[src/rtl/cmp_seq_ctrl.sv]
// Bit-serial magnitude comparator sequencer: walks operand bits MSB-first,
// one bit per clock, and stops at the first differing bit.
module cmp_seq_ctrl #(
    parameter int WIDTH = 32
) (
    input  logic             clk,
    input  logic             rst_n,
    input  logic             start,
    input  logic             abort,
    input  logic             is_signed,
    input  logic [WIDTH-1:0] a,
    input  logic [WIDTH-1:0] b,
    output logic             busy,
    output logic             done,
    output logic [31:0]      y
);

    typedef enum logic [1:0] {
        ST_IDLE = 2'd0,
        ST_RUN  = 2'd1,
        ST_DONE = 2'd2
    } state_t;

    localparam logic [4:0] IDX_TOP = 5'(WIDTH - 1);
    localparam logic [2:0] RES_EQ  = 3'b001;
    localparam logic [2:0] RES_GT  = 3'b010;
    localparam logic [2:0] RES_LT  = 3'b100;

    state_t             state_reg, state_next;
    logic [WIDTH-1:0]   a_reg, a_next;
    logic [WIDTH-1:0]   b_reg, b_next;
    logic               sgn_reg, sgn_next;
    logic [4:0]         idx_reg, idx_next;
    logic [31:0]        y_reg, y_next;
    logic               busy_reg, busy_next;
    logic               done_reg, done_next;

    logic [WIDTH-1:0]   sel_oh;
    logic               a_bit;
    logic               b_bit;
    logic               bit_diff;
    logic               at_msb;
    logic               idx_zero;
    logic [2:0]         res_diff;

    // One-hot decode of the bit pointer keeps the single-bit select free of
    // out-of-range indexing when WIDTH is narrower than the 5-bit pointer.
    generate
        for (genvar gi = 0; gi < WIDTH; gi++) begin : g_sel
            assign sel_oh[gi] = (idx_reg == 5'(gi));
        end
    endgenerate

    assign a_bit    = |(a_reg & sel_oh);
    assign b_bit    = |(b_reg & sel_oh);
    assign bit_diff = a_bit ^ b_bit;
    assign at_msb   = (idx_reg == IDX_TOP);
    assign idx_zero = (idx_reg == 5'd0);

    // In a signed compare the sign bit carries negative weight, so a set
    // MSB on A means A is the smaller operand.
    always_comb begin
        if (a_bit ^ (sgn_reg & at_msb)) begin
            res_diff = RES_GT;
        end else begin
            res_diff = RES_LT;
        end
    end

    // State register
    always_ff @(posedge clk or negedge rst_n) begin
        if (!rst_n) begin
            state_reg <= ST_IDLE;
            a_reg     <= '0;
            b_reg     <= '0;
            sgn_reg   <= 1'b0;
            idx_reg   <= IDX_TOP;
            y_reg     <= '0;
            busy_reg  <= 1'b0;
            done_reg  <= 1'b0;
        end else begin
            state_reg <= state_next;
            a_reg     <= a_next;
            b_reg     <= b_next;
            sgn_reg   <= sgn_next;
            idx_reg   <= idx_next;
            y_reg     <= y_next;
            busy_reg  <= busy_next;
            done_reg  <= done_next;
        end
    end

    // Next-state and datapath update
    always_comb begin
        state_next = state_reg;
        a_next     = a_reg;
        b_next     = b_reg;
        sgn_next   = sgn_reg;
        idx_next   = idx_reg;
        y_next     = y_reg;
        case (state_reg)
            ST_IDLE: begin
                if (start) begin
                    a_next     = a;
                    b_next     = b;
                    sgn_next   = is_signed;
                    idx_next   = IDX_TOP;
                    state_next = ST_RUN;
                end
            end
            ST_RUN: begin
                // Abort takes priority over a decision in the same cycle.
                if (abort) begin
                    state_next = ST_IDLE;
                end else if (bit_diff) begin
                    y_next     = {29'd0, res_diff};
                    state_next = ST_DONE;
                end else if (idx_zero) begin
                    y_next     = {29'd0, RES_EQ};
                    state_next = ST_DONE;
                end else begin
                    idx_next = idx_reg - 5'd1;
                end
            end
            ST_DONE: begin
                state_next = ST_IDLE;
            end
            default: begin
                state_next = ST_IDLE;
            end
        endcase
    end

    // Outputs are registered from the next state so nothing reaches the
    // ports combinationally.
    always_comb begin
        busy_next = (state_next == ST_RUN);
        done_next = (state_next == ST_DONE);
    end

    assign busy = busy_reg;
    assign done = done_reg;
    assign y    = y_reg;

endmodule

[config.mk]
export PLATFORM = ihp-sg13g2
export DESIGN_NAME = cmp_seq_ctrl
export DESIGN_NICKNAME = d
export VERILOG_FILES = /design/src/rtl/cmp_seq_ctrl.sv
export SDC_FILE = /design/constraint.sdc
export NUM_CORES = 1
export LEC_CHECK = 0
export BUFFER_PORTS_ARGS = -buffer_cell sg13g2_buf_2
export CAP_MARGIN = 10
export CORE_MARGIN = 20
export CORE_UTILIZATION = 25
export DETAILED_ROUTE_END_ITERATION = 7
export PLACE_DENSITY = 0.51
export SLEW_MARGIN = 10
export SYNTH_ARGS = -nofsm -noshare
export SYNTH_HDL_FRONTEND = slang
export SYNTH_SLANG_ARGS = --single-unit
[constraint.sdc]
create_clock -name clk -period 2.45 [get_ports clk]
set_input_delay 0.1225 -clock clk [delete_from_list [all_inputs] [get_ports clk]]
set_output_delay 0.1225 -clock clk [all_outputs]
set_load 0.01 [all_outputs]
==> summary.md, run 1 <==
| Metric | Value |
|---|---|
| Routed WL | 16000 µm |
| Min-delay worst type | primary input to flop |
| Sequential fraction of the synthesis area | 50.6% |
| Worst slew pin tran | 0.645 ns |
| Inserted Clock Buffers | 17 |
| PnR worst setup slack | 0.363 ns |
| RSZ-0062 raised after global routing | false |
| Metal2 wire length | 8250 µm |
| Metal4 WL | 212 µm |
| Max Slew Vio Count | 0 |
| Hold Buf Count CTS | 27 |
| Commonest cells after routing, fill and taps aside | buf_2, mux2_1, dfrbpq_1, dlygate4sd3_1, buf_1 |
| Final nets | 591 |
| Slew headroom | 74.3% |
| P per Cell Area | 580 nW/µm² |
| CP Launch Type | flop |
| DRC | 0 |
| HPWL Detailed | 13100 µm |
| Yosys reg bits | 75 |
| Status | finished with violations |
| GRT Resource Usage Total | 4.93% |
| Clock Latency Late Sink | 0.30 ns |
| Syn_area_per_cell | 20.1 µm² |
| Die height | 210 µm |
| Root buffer cell | buf_8 |
| Clock skew | 0.0106 ns |
| Commonest non-fill, non-tap cell in the layout | buf_2 |
| Vias in the first global route | 3445 |
| Layout cell share with drive strength beyond 1 | 21.3% |
| Req. time, crit path | 2.63 ns |
| CTS Sinks | 75 |
| Worst path arrival time | 2.26 ns |
| Critical path capture point type | flop |
| CTS tree | done |
| Metal3 wire length | 7560 µm |
| Core Region | 28300 µm² |
| Fin crit period | 2.09 ns |
| First-pass GRT wire length | 24400 µm |
| Hold Worst Slack | 0.0219 ns |
| DR vias/cell | 5.90 |
| Initial antenna violation count | 0 |
| DRT iter0 DRCs | 113 |
| DIE AREA | 44300 µm² |
| Cts repair resizes | 0 |
| Final Hold Violating Endpoints | 0 |
| Setup CP Type | flop to flop |
| Worst-path maximum fanout | 8 |
| I/O Pins | 103 |
| Fmax | 0.479 GHz |
| Final setup violation count | 0 |
| Mapped Area | 7260 µm² |
| Final worst path period share | 85.2% |
| 1st-pass router iterations | 4 |
| Vias | 3100 |
| Port buffer count | 73 |
| Tapcell Cnt | 0 |
| H-tree depth | 4 |
| DR WL/cell | 30.5 µm |
| Post-place setup slack | 0.372 ns |
| Final Cell Area | 9410 µm² |
| Placed cell areas | 7920 µm² |
| Initial Util | 25.7% |
| Maximum vdd drop | 12.9 mV |
| Max-cap violations | 0 |
| # diodes | 0 |
| Post-synthesis cell type count | 36 |
| GP Congestion | 0.519 |
| Leak | 1250 nW |
| Horiz. Die Dim | 210 µm |
| Count of yosys warnings during synthesis | 1 |
| GRT overflow | 0 |
| Post-DRT Antenna Nets | 0 |
| Area Growth Syn to Fin | 29.7% |
| Max-fanout violation count | 1 |
| Row cnt | 44 |
| Post-synthesis cell count | 362 |
| Largest net degree at the start of global routing | 17 |
| Failing checks | max-fanout violations |
| CTS Buffer Depth | 2 |
| Post-CTS Setup Bufs | 0 |
| Clock-pin slew on the worst setup and hold paths | 0.03 ns |
| Layout Utilization | 33.3% |
| Setup TNS | 0 ns |
layout make-up:
type / instances / area (µm²)
Clock buffer: 17 / 749
Sequential cell: 75 / 3670
Clock inverter: 5 / 27.2
Tie cell: 29 / 210
Timing Repair Buffer: 163 / 1750
Multi-Input combinational cell: 229 / 2960
Fill cell: 1810 / 18800
Inverter: 7 / 41.7
critical path, cell delays in order, from the launching register on:
cell and delay [ns]:
dfrbpq_1 0.24, buf_2 0.16, buf_1 0.17, nor2b_1 0.12, a221oi_1 0.17, a21o_1 0.11, o21ai_1 0.08, nor4_2 0.27
xor2_1 0.33, nor2_2 0.14, mux2_1 0.18
routing by layer:
metal | GRT usage [%] | vias up | part of all wire [%]
Metal1 | - | 1618 | -
Metal2 | 11.8 | 1442 | 51
Metal4 | 0 | 0 | 1.3
Metal3 | 8.34 | 40 | 47
Metal5 | 0 | - | 0
path summary, 6_finish.rpt:
path,start,endpoint,slack [ns],cells past startpoint
min in group asynchronous,rst_n,b_reg[30]$_DFFE_PN0P_,0.09,1
max reg2reg,idx_reg[2]$_DFFE_PN1P_,idx_reg[0]$_DFFE_PN1P_,0.36,10
max in group asynchronous,rst_n,b_reg[13]$_DFFE_PN0P_,1.71,4
min reg2reg,y[0]$_DFFE_PN0P_,y[0]$_DFFE_PN0P_,0.29,2
max,idx_reg[2]$_DFFE_PN1P_,idx_reg[0]$_DFFE_PN1P_,0.36,10
min,b[14],b_reg[14]$_DFFE_PN0P_,0.02,2
through the flow:
stage / power, mW / std cells
6_report: 5.46 / 525
3_5_place_dp: 4.07 / 459
4_1_cts: 5.51 / 508
3_3_place_gp: 4.07 / 459
5_1_grt: 5.74 / 525
2_1_floorplan: 3.70 / 390
where the power goes:
part	internal, mW	switching, mW	total [mW]
Sequential	2.45	0.242	2.69
Clock	0.982	0.399	1.38
Combinational	0.796	0.593	1.39
Total	4.23	1.23	5.46
synthesized netlist by cell type:
| cell | instances | area, µm² |
|---|---|---|
| a21o_1 | 2 | 25.4 |
| a21oi_1 | 12 | 109 |
| a221oi_1 | 4 | 58.1 |
| a22oi_1 | 13 | 141 |
| and2_1 | 6 | 54.4 |
| and3_1 | 4 | 50.8 |
| and4_1 | 2 | 29.0 |
| buf_1 | 38 | 276 |
| buf_16 | 1 | 45.4 |
| buf_8 | 11 | 259 |
| dfrbpq_1 | 75 | 3670 |
| inv_1 | 5 | 27.2 |
| inv_2 | 2 | 14.5 |
| mux2_1 | 75 | 1360 |
| mux2_2 | 3 | 59.9 |
| mux4_1 | 1 | 38.1 |
| nand2_1 | 13 | 94.3 |
| nand2b_1 | 9 | 81.6 |
| nand3_1 | 9 | 81.6 |
| nand3b_1 | 8 | 102 |
| nand4_1 | 4 | 43.5 |
| nor2_1 | 11 | 79.8 |
| nor2_2 | 1 | 10.9 |
| nor2b_1 | 12 | 109 |
| nor2b_2 | 1 | 12.7 |
| nor3_1 | 6 | 54.4 |
| nor4_1 | 3 | 32.7 |
| nor4_2 | 2 | 43.5 |
| o21ai_1 | 17 | 154 |
| or2_1 | 4 | 36.3 |
| or2_2 | 2 | 21.8 |
| or3_1 | 1 | 12.7 |
| or3_2 | 2 | 29.0 |
| or4_2 | 1 | 16.3 |
| tielo | 1 | 7.26 |
| xor2_1 | 1 | 14.5 |
kinds of logic (layout without fill, tap and decap cells):
logic type / Yosys count / after routing / synth area share, %
muxes: 79 / 79 / 20.1
DFF: 75 / 75 / 50.6
other: 1 / 29 / 0.100
xor gates and xnor gates: 1 / 1 / 0.200
AOI/OAI and AO/OA: 48 / 48 / 6.72
and+or+nand+nor: 101 / 101 / 13.7
buffers and inverters: 57 / 192 / 8.57
No activity file was read; power rests on OpenSTA's default activity.
==> run 2: changes to the inputs <==
--- a/config.mk
+++ b/config.mk
@@ -7,7 +7,7 @@
 export LEC_CHECK = 0
 export BUFFER_PORTS_ARGS = -buffer_cell sg13g2_buf_2
 export CAP_MARGIN = 10
-export CORE_MARGIN = 20
+export CORE_MARGIN = 35
 export CORE_UTILIZATION = 25
 export DETAILED_ROUTE_END_ITERATION = 7
 export PLACE_DENSITY = 0.51
==> constraint.sdc (replaced) <==
create_clock -name clk -period 2.5 [get_ports clk]
set_input_delay 0.125 -clock clk [delete_from_list [all_inputs] [get_ports clk]]
set_output_delay 0.125 -clock clk [all_outputs]
set_load 0.01 [all_outputs]
==> run 2 against run 1 <==
Against the previous run: the flow still finishes with violations (max-fanout violations); combinational power decreased by 6%; largest power group unchanged; highest routed layer unchanged; sequential power decreased by 2%; via count is 5.9% lower; power is 3.0% lower.
==> summary.md, run 2 (synthesized netlist as in run 1, its figures left out) <==
| Metric | Value |
|---|---|
| DR vias/cell | 5.98 (was 5.90) |
| Reg-to-reg setup timing slack | 0.35 ns (was 0.36 ns) |
| Cts repair resizes | 0 (unchanged) |
| Max-fanout violation count | 1 (unchanged) |
| Layout cell share with drive strength beyond 1 | 21.5% (was 21.3%) |
| P per Cell Area | 602 nW/µm² (was 580 nW/µm²) |
| Die height | 240 µm (was 210 µm) |
| Req. time, crit path | 2.67 ns (was 2.63 ns) |
| Placed cell areas | 7860 µm² (was 7920 µm²) |
| Fin crit period | 2.15 ns (was 2.09 ns) |
| Tapcell Cnt | 0 (unchanged) |
| Worst slew pin tran | 0.398 ns (was 0.645 ns) |
| Post-Layout Cell Count | 488 (was 525) |
| Final nets | 554 (was 591) |
| Inserted Clock Buffers | 17 (unchanged) |
| Leak | 1270 nW (was 1250 nW) |
| Clock Latency Late Sink | 0.29 ns (was 0.30 ns) |
| CTS Buffer Depth | 2 (unchanged) |
| GRT overflow | 0 (unchanged) |
| Setup CP Type | flop to flop (unchanged) |
| Setup TNS | 0 ns (unchanged) |
| DRT iter0 DRCs | 65 (was 113) |
| CTS tree | done (unchanged) |
| Slew headroom | 84.1% (was 74.3%) |
| Max Slew Vio Count | 0 (unchanged) |
| Commonest cells after routing, fill and taps aside | mux2_1, dfrbpq_1, buf_2, buf_1, tielo (was buf_2, mux2_1, dfrbpq_1, dlygate4sd3_1, buf_1) |
| Max-cap violations | 0 (unchanged) |
| CTS Sinks | 75 (unchanged) |
| Pwr Total | 5.30 mW (was 5.46 mW) |
| Initial Util | 25.7% (unchanged) |
| RSZ-0062 raised after global routing | false (unchanged) |
| Final worst path period share | 86.0% (was 85.2%) |
| Worst path arrival time | 2.32 ns (was 2.26 ns) |
| I/O Pins | 103 (unchanged) |
| First-pass GRT wire length | 25300 µm (was 24400 µm) |
| Area Growth Syn to Fin | 21.2% (was 29.7%) |
| Hold Worst Slack | 0.0220 ns (was 0.0219 ns) |
| Failing checks | max-fanout violations (unchanged) |
| Post-place setup slack | 0.369 ns (was 0.372 ns) |
| Clock-pin slew on the worst setup and hold paths | 0.03 ns (about the same) |
| # diodes | 0 (unchanged) |
| GRT Resource Usage Total | 4.02% (was 4.93%) |
| Layout Utilization | 31.1% (was 33.3%) |
| Root buffer cell | buf_8 (unchanged) |
| Metal2 wire length | 9160 µm (was 8250 µm) |
| PnR worst setup slack | 0.350 ns (was 0.363 ns) |
| Routed WL | 17500 µm (was 16000 µm) |
| Min-delay worst type | primary input to flop (unchanged) |
| Initial antenna violation count | 0 (unchanged) |
| Fillers | 1873 (was 1810) |
| Final setup violation count | 0 (unchanged) |
| Worst-path maximum fanout | 8 (unchanged) |
| Vias | 2917 (was 3100) |
| Final Hold Violating Endpoints | 0 (unchanged) |
| Post-DRT Antenna Nets | 0 (unchanged) |
| Core Region | 28300 µm² (unchanged) |
| CP Launch Type | flop (unchanged) |
| Final Cell Area | 8800 µm² (was 9410 µm²) |
| GP Congestion | 0.511 (was 0.519) |
| 1st-pass router iterations | 4 (unchanged) |
| H-tree depth | 4 (unchanged) |
| Horiz. Die Dim | 240 µm (was 210 µm) |
| Largest net degree at the start of global routing | 17 (unchanged) |
| Fmax | 0.465 GHz (was 0.479 GHz) |
| Status | finished with violations (unchanged) |
| Vias in the first global route | 3353 (was 3445) |
| Critical path capture point type | flop (unchanged) |
| Clock skew | 0.00271 ns (was 0.0106 ns) |
| HPWL Detailed | 14700 µm (was 13100 µm) |
| DRC | 0 (unchanged) |
| Port buffer count | 73 (unchanged) |
| Maximum vdd drop | 4.77 mV (was 12.9 mV) |
| Metal4 WL | 148 µm (was 212 µm) |
| DR WL/cell | 35.9 µm (was 30.5 µm) |
| DIE AREA | 57800 µm² (was 44300 µm²) |
| Metal3 wire length | 8230 µm (was 7560 µm) |
| Row cnt | 44 (unchanged) |
| Placed Cells incl. Taps | 456 (was 459) |
==> run 2: cell count changes in the layout (fill, tap and decap cells not counted), sizes merged <==
cell and delta:
dlygate4sd3 -34, buf -3
==> run 2: final cells by class <==
type,instances,area [µm²],share of cell area [%]
repair buffers,126,1140,12.9
multi-input cells,229,2960,33.6
tie cells,29,210,2.39
clock buffers,17,749,8.52
inverters,7,41.7,0.474
flip-flops and latches,75,3670,41.8
clock inverters,5,27.2,0.309
==> run 2: final timing paths <==
path	end	cells past startpoint	from
min	b_reg[29]$_DFFE_PN0P_	2	b[29]
min in group asynchronous	b_reg[18]$_DFFE_PN0P_	1	rst_n
max	idx_reg[0]$_DFFE_PN1P_	9	idx_reg[0]$_DFFE_PN1P_
max in group asynchronous	a_reg[27]$_DFFE_PN0P_	4	rst_n
min reg2reg	y[0]$_DFFE_PN0P_	2	y[0]$_DFFE_PN0P_
max reg2reg	idx_reg[0]$_DFFE_PN1P_	9	idx_reg[0]$_DFFE_PN1P_
==> run 2: what timing repair did <==
action,in CTS,in global routing
hold endpoints to repair,9,1
hold buffers,9,1
setup buffers,0,0
==> run 2: worst max-delay path, cell delays in order, from the launching register on <==
cell and delay, ns:
dfrbpq_1 0.30, buf_1 0.19, buf_2 0.17, mux4_1 0.25, nand4_1 0.06, nand3_1 0.10, nor4_2 0.32, xor2_1 0.33
nor2_2 0.14, mux2_1 0.18
==> run 2: metal layers <==
| layer | GRT usage (%) | part of all wire [%] | vias up |
|---|---|---|---|
| Metal1 | - | - | 1538 |
| Metal2 | 9.38 | 52 | 1346 |
| Metal3 | 6.93 | 47 | 33 |
| Metal4 | 0 | 0.84 | 0 |
| Metal5 | 0 | 0 | - |
==> run 2: power by group <==
| group | switching, mW | internal, mW |
|---|---|---|
| Sequential | 0.241 | 2.40 |
| Clock | 0.395 | 0.962 |
| Combinational | 0.574 | 0.723 |
| Total | 1.21 | 4.09 |
==> run 3: changes to the inputs <==
--- a/config.mk
+++ b/config.mk
@@ -7,6 +7,7 @@
 export LEC_CHECK = 0
 export BUFFER_PORTS_ARGS = -buffer_cell sg13g2_buf_2
 export CAP_MARGIN = 10
+export CORE_ASPECT_RATIO = 0.6
 export CORE_MARGIN = 35
 export CORE_UTILIZATION = 25
 export DETAILED_ROUTE_END_ITERATION = 7
==> run 3 against run 2 <==
Against the previous run: the run still ends with max-fanout violations unresolved; power is 1.3% higher; clock power hardly changed; clock skew is 0.0037 ns higher; wire length is 2.6% higher; cell count is 1.8% higher; non-clock buffer count is 9 higher; clock-buffer cell count stayed put; register-to-register slack better by 0.02 ns; via count is 1.3% higher; worst setup slack better by 0.017 ns; worst hold slack worse by 0.0061 ns; critical path depth stayed put; critical path type unchanged; critical endpoint is now state_reg[0]$_DFF_PN0_.
==> summary.md, run 3 (synthesized netlist as in run 1, its figures left out) <==
| Metric | Value |
|---|---|
| Metal4 Use GR | 0% (unchanged) |
| CTS tree | done (unchanged) |
| Initial antenna violation count | 0 (unchanged) |
| P per Cell Area | 599 nW/µm² (was 602 nW/µm²) |
| Max-fanout violation count | 1 (unchanged) |
| DRC | 0 (unchanged) |
| Setup TNS | 0 ns (unchanged) |
| Worst slew pin tran | 0.831 ns (was 0.398 ns) |
| Area Growth Syn to Fin | 23.5% (was 21.2%) |
| Hold Buf Count CTS | 17 (was 9) |
| Failing checks | max-fanout violations (unchanged) |
| Clock skew | 0.00640 ns (was 0.00271 ns) |
| Post-place setup slack | 0.425 ns (was 0.369 ns) |
| Core Region | 28300 µm² (about the same) |
| Setup CP Type | flop to flop (unchanged) |
| Final Hold Violating Endpoints | 0 (unchanged) |
| Routed WL | 18000 µm (was 17500 µm) |
| GP Congestion | 0.514 (was 0.511) |
| H-tree depth | 4 (unchanged) |
| Clock-pin slew on the worst setup and hold paths | 0.03 ns (about the same) |
| DR WL/cell | 36.2 µm (was 35.9 µm) |
| Horiz. Die Dim | 290 µm (was 240 µm) |
| PnR worst setup slack | 0.367 ns (was 0.350 ns) |
| Busiest metal layer after global routing | Metal3 (was Metal2) |
| Root buffer cell | buf_8 (unchanged) |
| Clock Latency Late Sink | 0.30 ns (was 0.29 ns) |
| Pwr Total | 5.37 mW (was 5.30 mW) |
| Slew headroom | 66.8% (was 84.1%) |
| Max stage delay on crit path | 0.43 ns (was 0.33 ns) |
| Final worst path period share | 85.3% (was 86.0%) |
| Inserted Clock Buffers | 17 (unchanged) |
| # diodes | 0 (unchanged) |
| RSZ-0062 raised after global routing | false (unchanged) |
| First-pass GRT wire length | 26100 µm (was 25300 µm) |
| CP Launch Type | flop (unchanged) |
| Vias | 2955 (was 2917) |
| Fin crit period | 2.13 ns (was 2.15 ns) |
| Req. time, crit path | 2.68 ns (was 2.67 ns) |
| Critical path capture point type | flop (unchanged) |
| Row cnt | 34 (was 44) |
| GRT Resource Usage Total | 4.04% (was 4.02%) |
| CTS Buffer Depth | 2 (unchanged) |
| Top cell by count, worst path | or2_2 |
| Status | finished with violations (unchanged) |
| Port buffer count | 73 (unchanged) |
| Max Slew Vio Count | 0 (unchanged) |
| Layout cell share with drive strength beyond 1 | 21.9% (was 21.5%) |
| 1st-pass router iterations | 4 (unchanged) |
| Global Route Metal2 Usage | 8.00% (was 9.38%) |
| DR vias/cell | 5.95 (was 5.98) |
| Metal3 Use GR | 8.12% (was 6.93%) |
| Final nets | 563 (was 554) |
| Die height | 202 µm (was 240 µm) |
| Commonest cells after routing, fill and taps aside | mux2_1, dfrbpq_1, buf_2, buf_1, tielo (unchanged) |
| I/O Pins | 103 (unchanged) |
| Max-cap violations | 0 (unchanged) |
| Vias in the first global route | 3408 (was 3353) |
| Cts repair resizes | 0 (unchanged) |
| Leak | 1260 nW (was 1270 nW) |
| Largest net degree at the start of global routing | 17 (unchanged) |
| Min-delay worst type | primary input to flop (unchanged) |
| HPWL Detailed | 15000 µm (was 14700 µm) |
| Critical-path cell list | buf_1 > or2_2 > nor3_1 > a22oi_1 > nand3_1 > nor4_2 > xor2_1 > nor2_2 > or2_2 (was buf_1 > buf_2 > mux4_1 > nand4_1 > nand3_1 > nor4_2 > xor2_1 > nor2_2 > mux2_1) |
| Fmax | 0.469 GHz (was 0.465 GHz) |
| Initial Util | 25.7% (about the same) |
| Worst path arrival time | 2.31 ns (was 2.32 ns) |
| DIE AREA | 58600 µm² (was 57800 µm²) |
| CTS Sinks | 75 (unchanged) |
| Slowest CP cell | xor2_1 (unchanged) |
| Post-CTS Setup Bufs | 0 (unchanged) |
| DRT iter0 DRCs | 104 (was 65) |
| Tapcell Cnt | 0 (unchanged) |
| Worst-path maximum fanout | 8 (unchanged) |
| Maximum vdd drop | 5.01 mV (was 4.77 mV) |
| Post-DRT Antenna Nets | 0 (unchanged) |
| Final setup violation count | 0 (unchanged) |
| GRT overflow | 0 (unchanged) |
-- run 3: cell types whose count changed in the layout (fill, tap and decap cells not counted), sizes merged --
cell,previous run,this run
dlygate4sd3,10,18
buf,133,134
-- run 3: metrics by stage --
stage	hold WS, ns	util, %	cell area (µm²)	instances
floorplan	0.221	-	7460	390
global placement	0.294	28.0	7900	457
finish	0.0159	31.7	8970	497
CTS	0.000636	31.7	8950	496
detailed placement	0.293	28.0	7900	457
global route	0.000450	31.7	8970	497
-- run 3: final timing paths --
check,startpoint,to,slack [ns],cells after the start
hold / removal,b[5],b_reg[5]$_DFFE_PN0P_,0.02,2
max in group asynchronous,rst_n,a_reg[3]$_DFFE_PN0P_,1.75,4
min in group asynchronous,rst_n,b_reg[16]$_DFFE_PN0P_,0.07,1
hold reg to reg,b_reg[30]$_DFFE_PN0P_,b_reg[30]$_DFFE_PN0P_,0.31,2
setup / recovery,idx_reg[2]$_DFFE_PN1P_,state_reg[0]$_DFF_PN0_,0.37,9
setup reg to reg,idx_reg[2]$_DFFE_PN1P_,state_reg[0]$_DFF_PN0_,0.37,9
-- run 3: critical path: cells and delay by family, from the launching register on --
kind / cells / cell delay [ns]
and+or+nand+nor: 6 / 1.01
xor gates and xnor gates: 1 / 0.43
buffers and inverters: 1 / 0.19
AOI/OAI and AO/OA: 1 / 0.12
DFF: 1 / 0.26
-- run 3: cell type report --
| class | instances | area [µm²] |
|---|---|---|
| clock buffer | 17 | 749 |
| clock inverter | 5 | 27.2 |
| fill | 1833 | 19300 |
| inverter | 7 | 41.7 |
| multi-input combinational | 229 | 2960 |
| sequential | 75 | 3670 |
| tie | 29 | 210 |
| timing repair buffer | 135 | 1310 |
-- run 3: where the power goes --
group | internal, mW | switching (mW)
clock | 0.962 | 0.410
combinational | 0.753 | 0.593
sequential | 2.40 | 0.248
total | 4.12 | 1.25
-- run 3: routing by layer --
| layer | wire, µm | vias to the layer above |
|---|---|---|
| Metal4 | 34 | 0 |
| Metal1 | - | 1560 |
| Metal5 | 0 | - |
| Metal3 | 9760 | 14 |
| Metal2 | 8200 | 1381 |
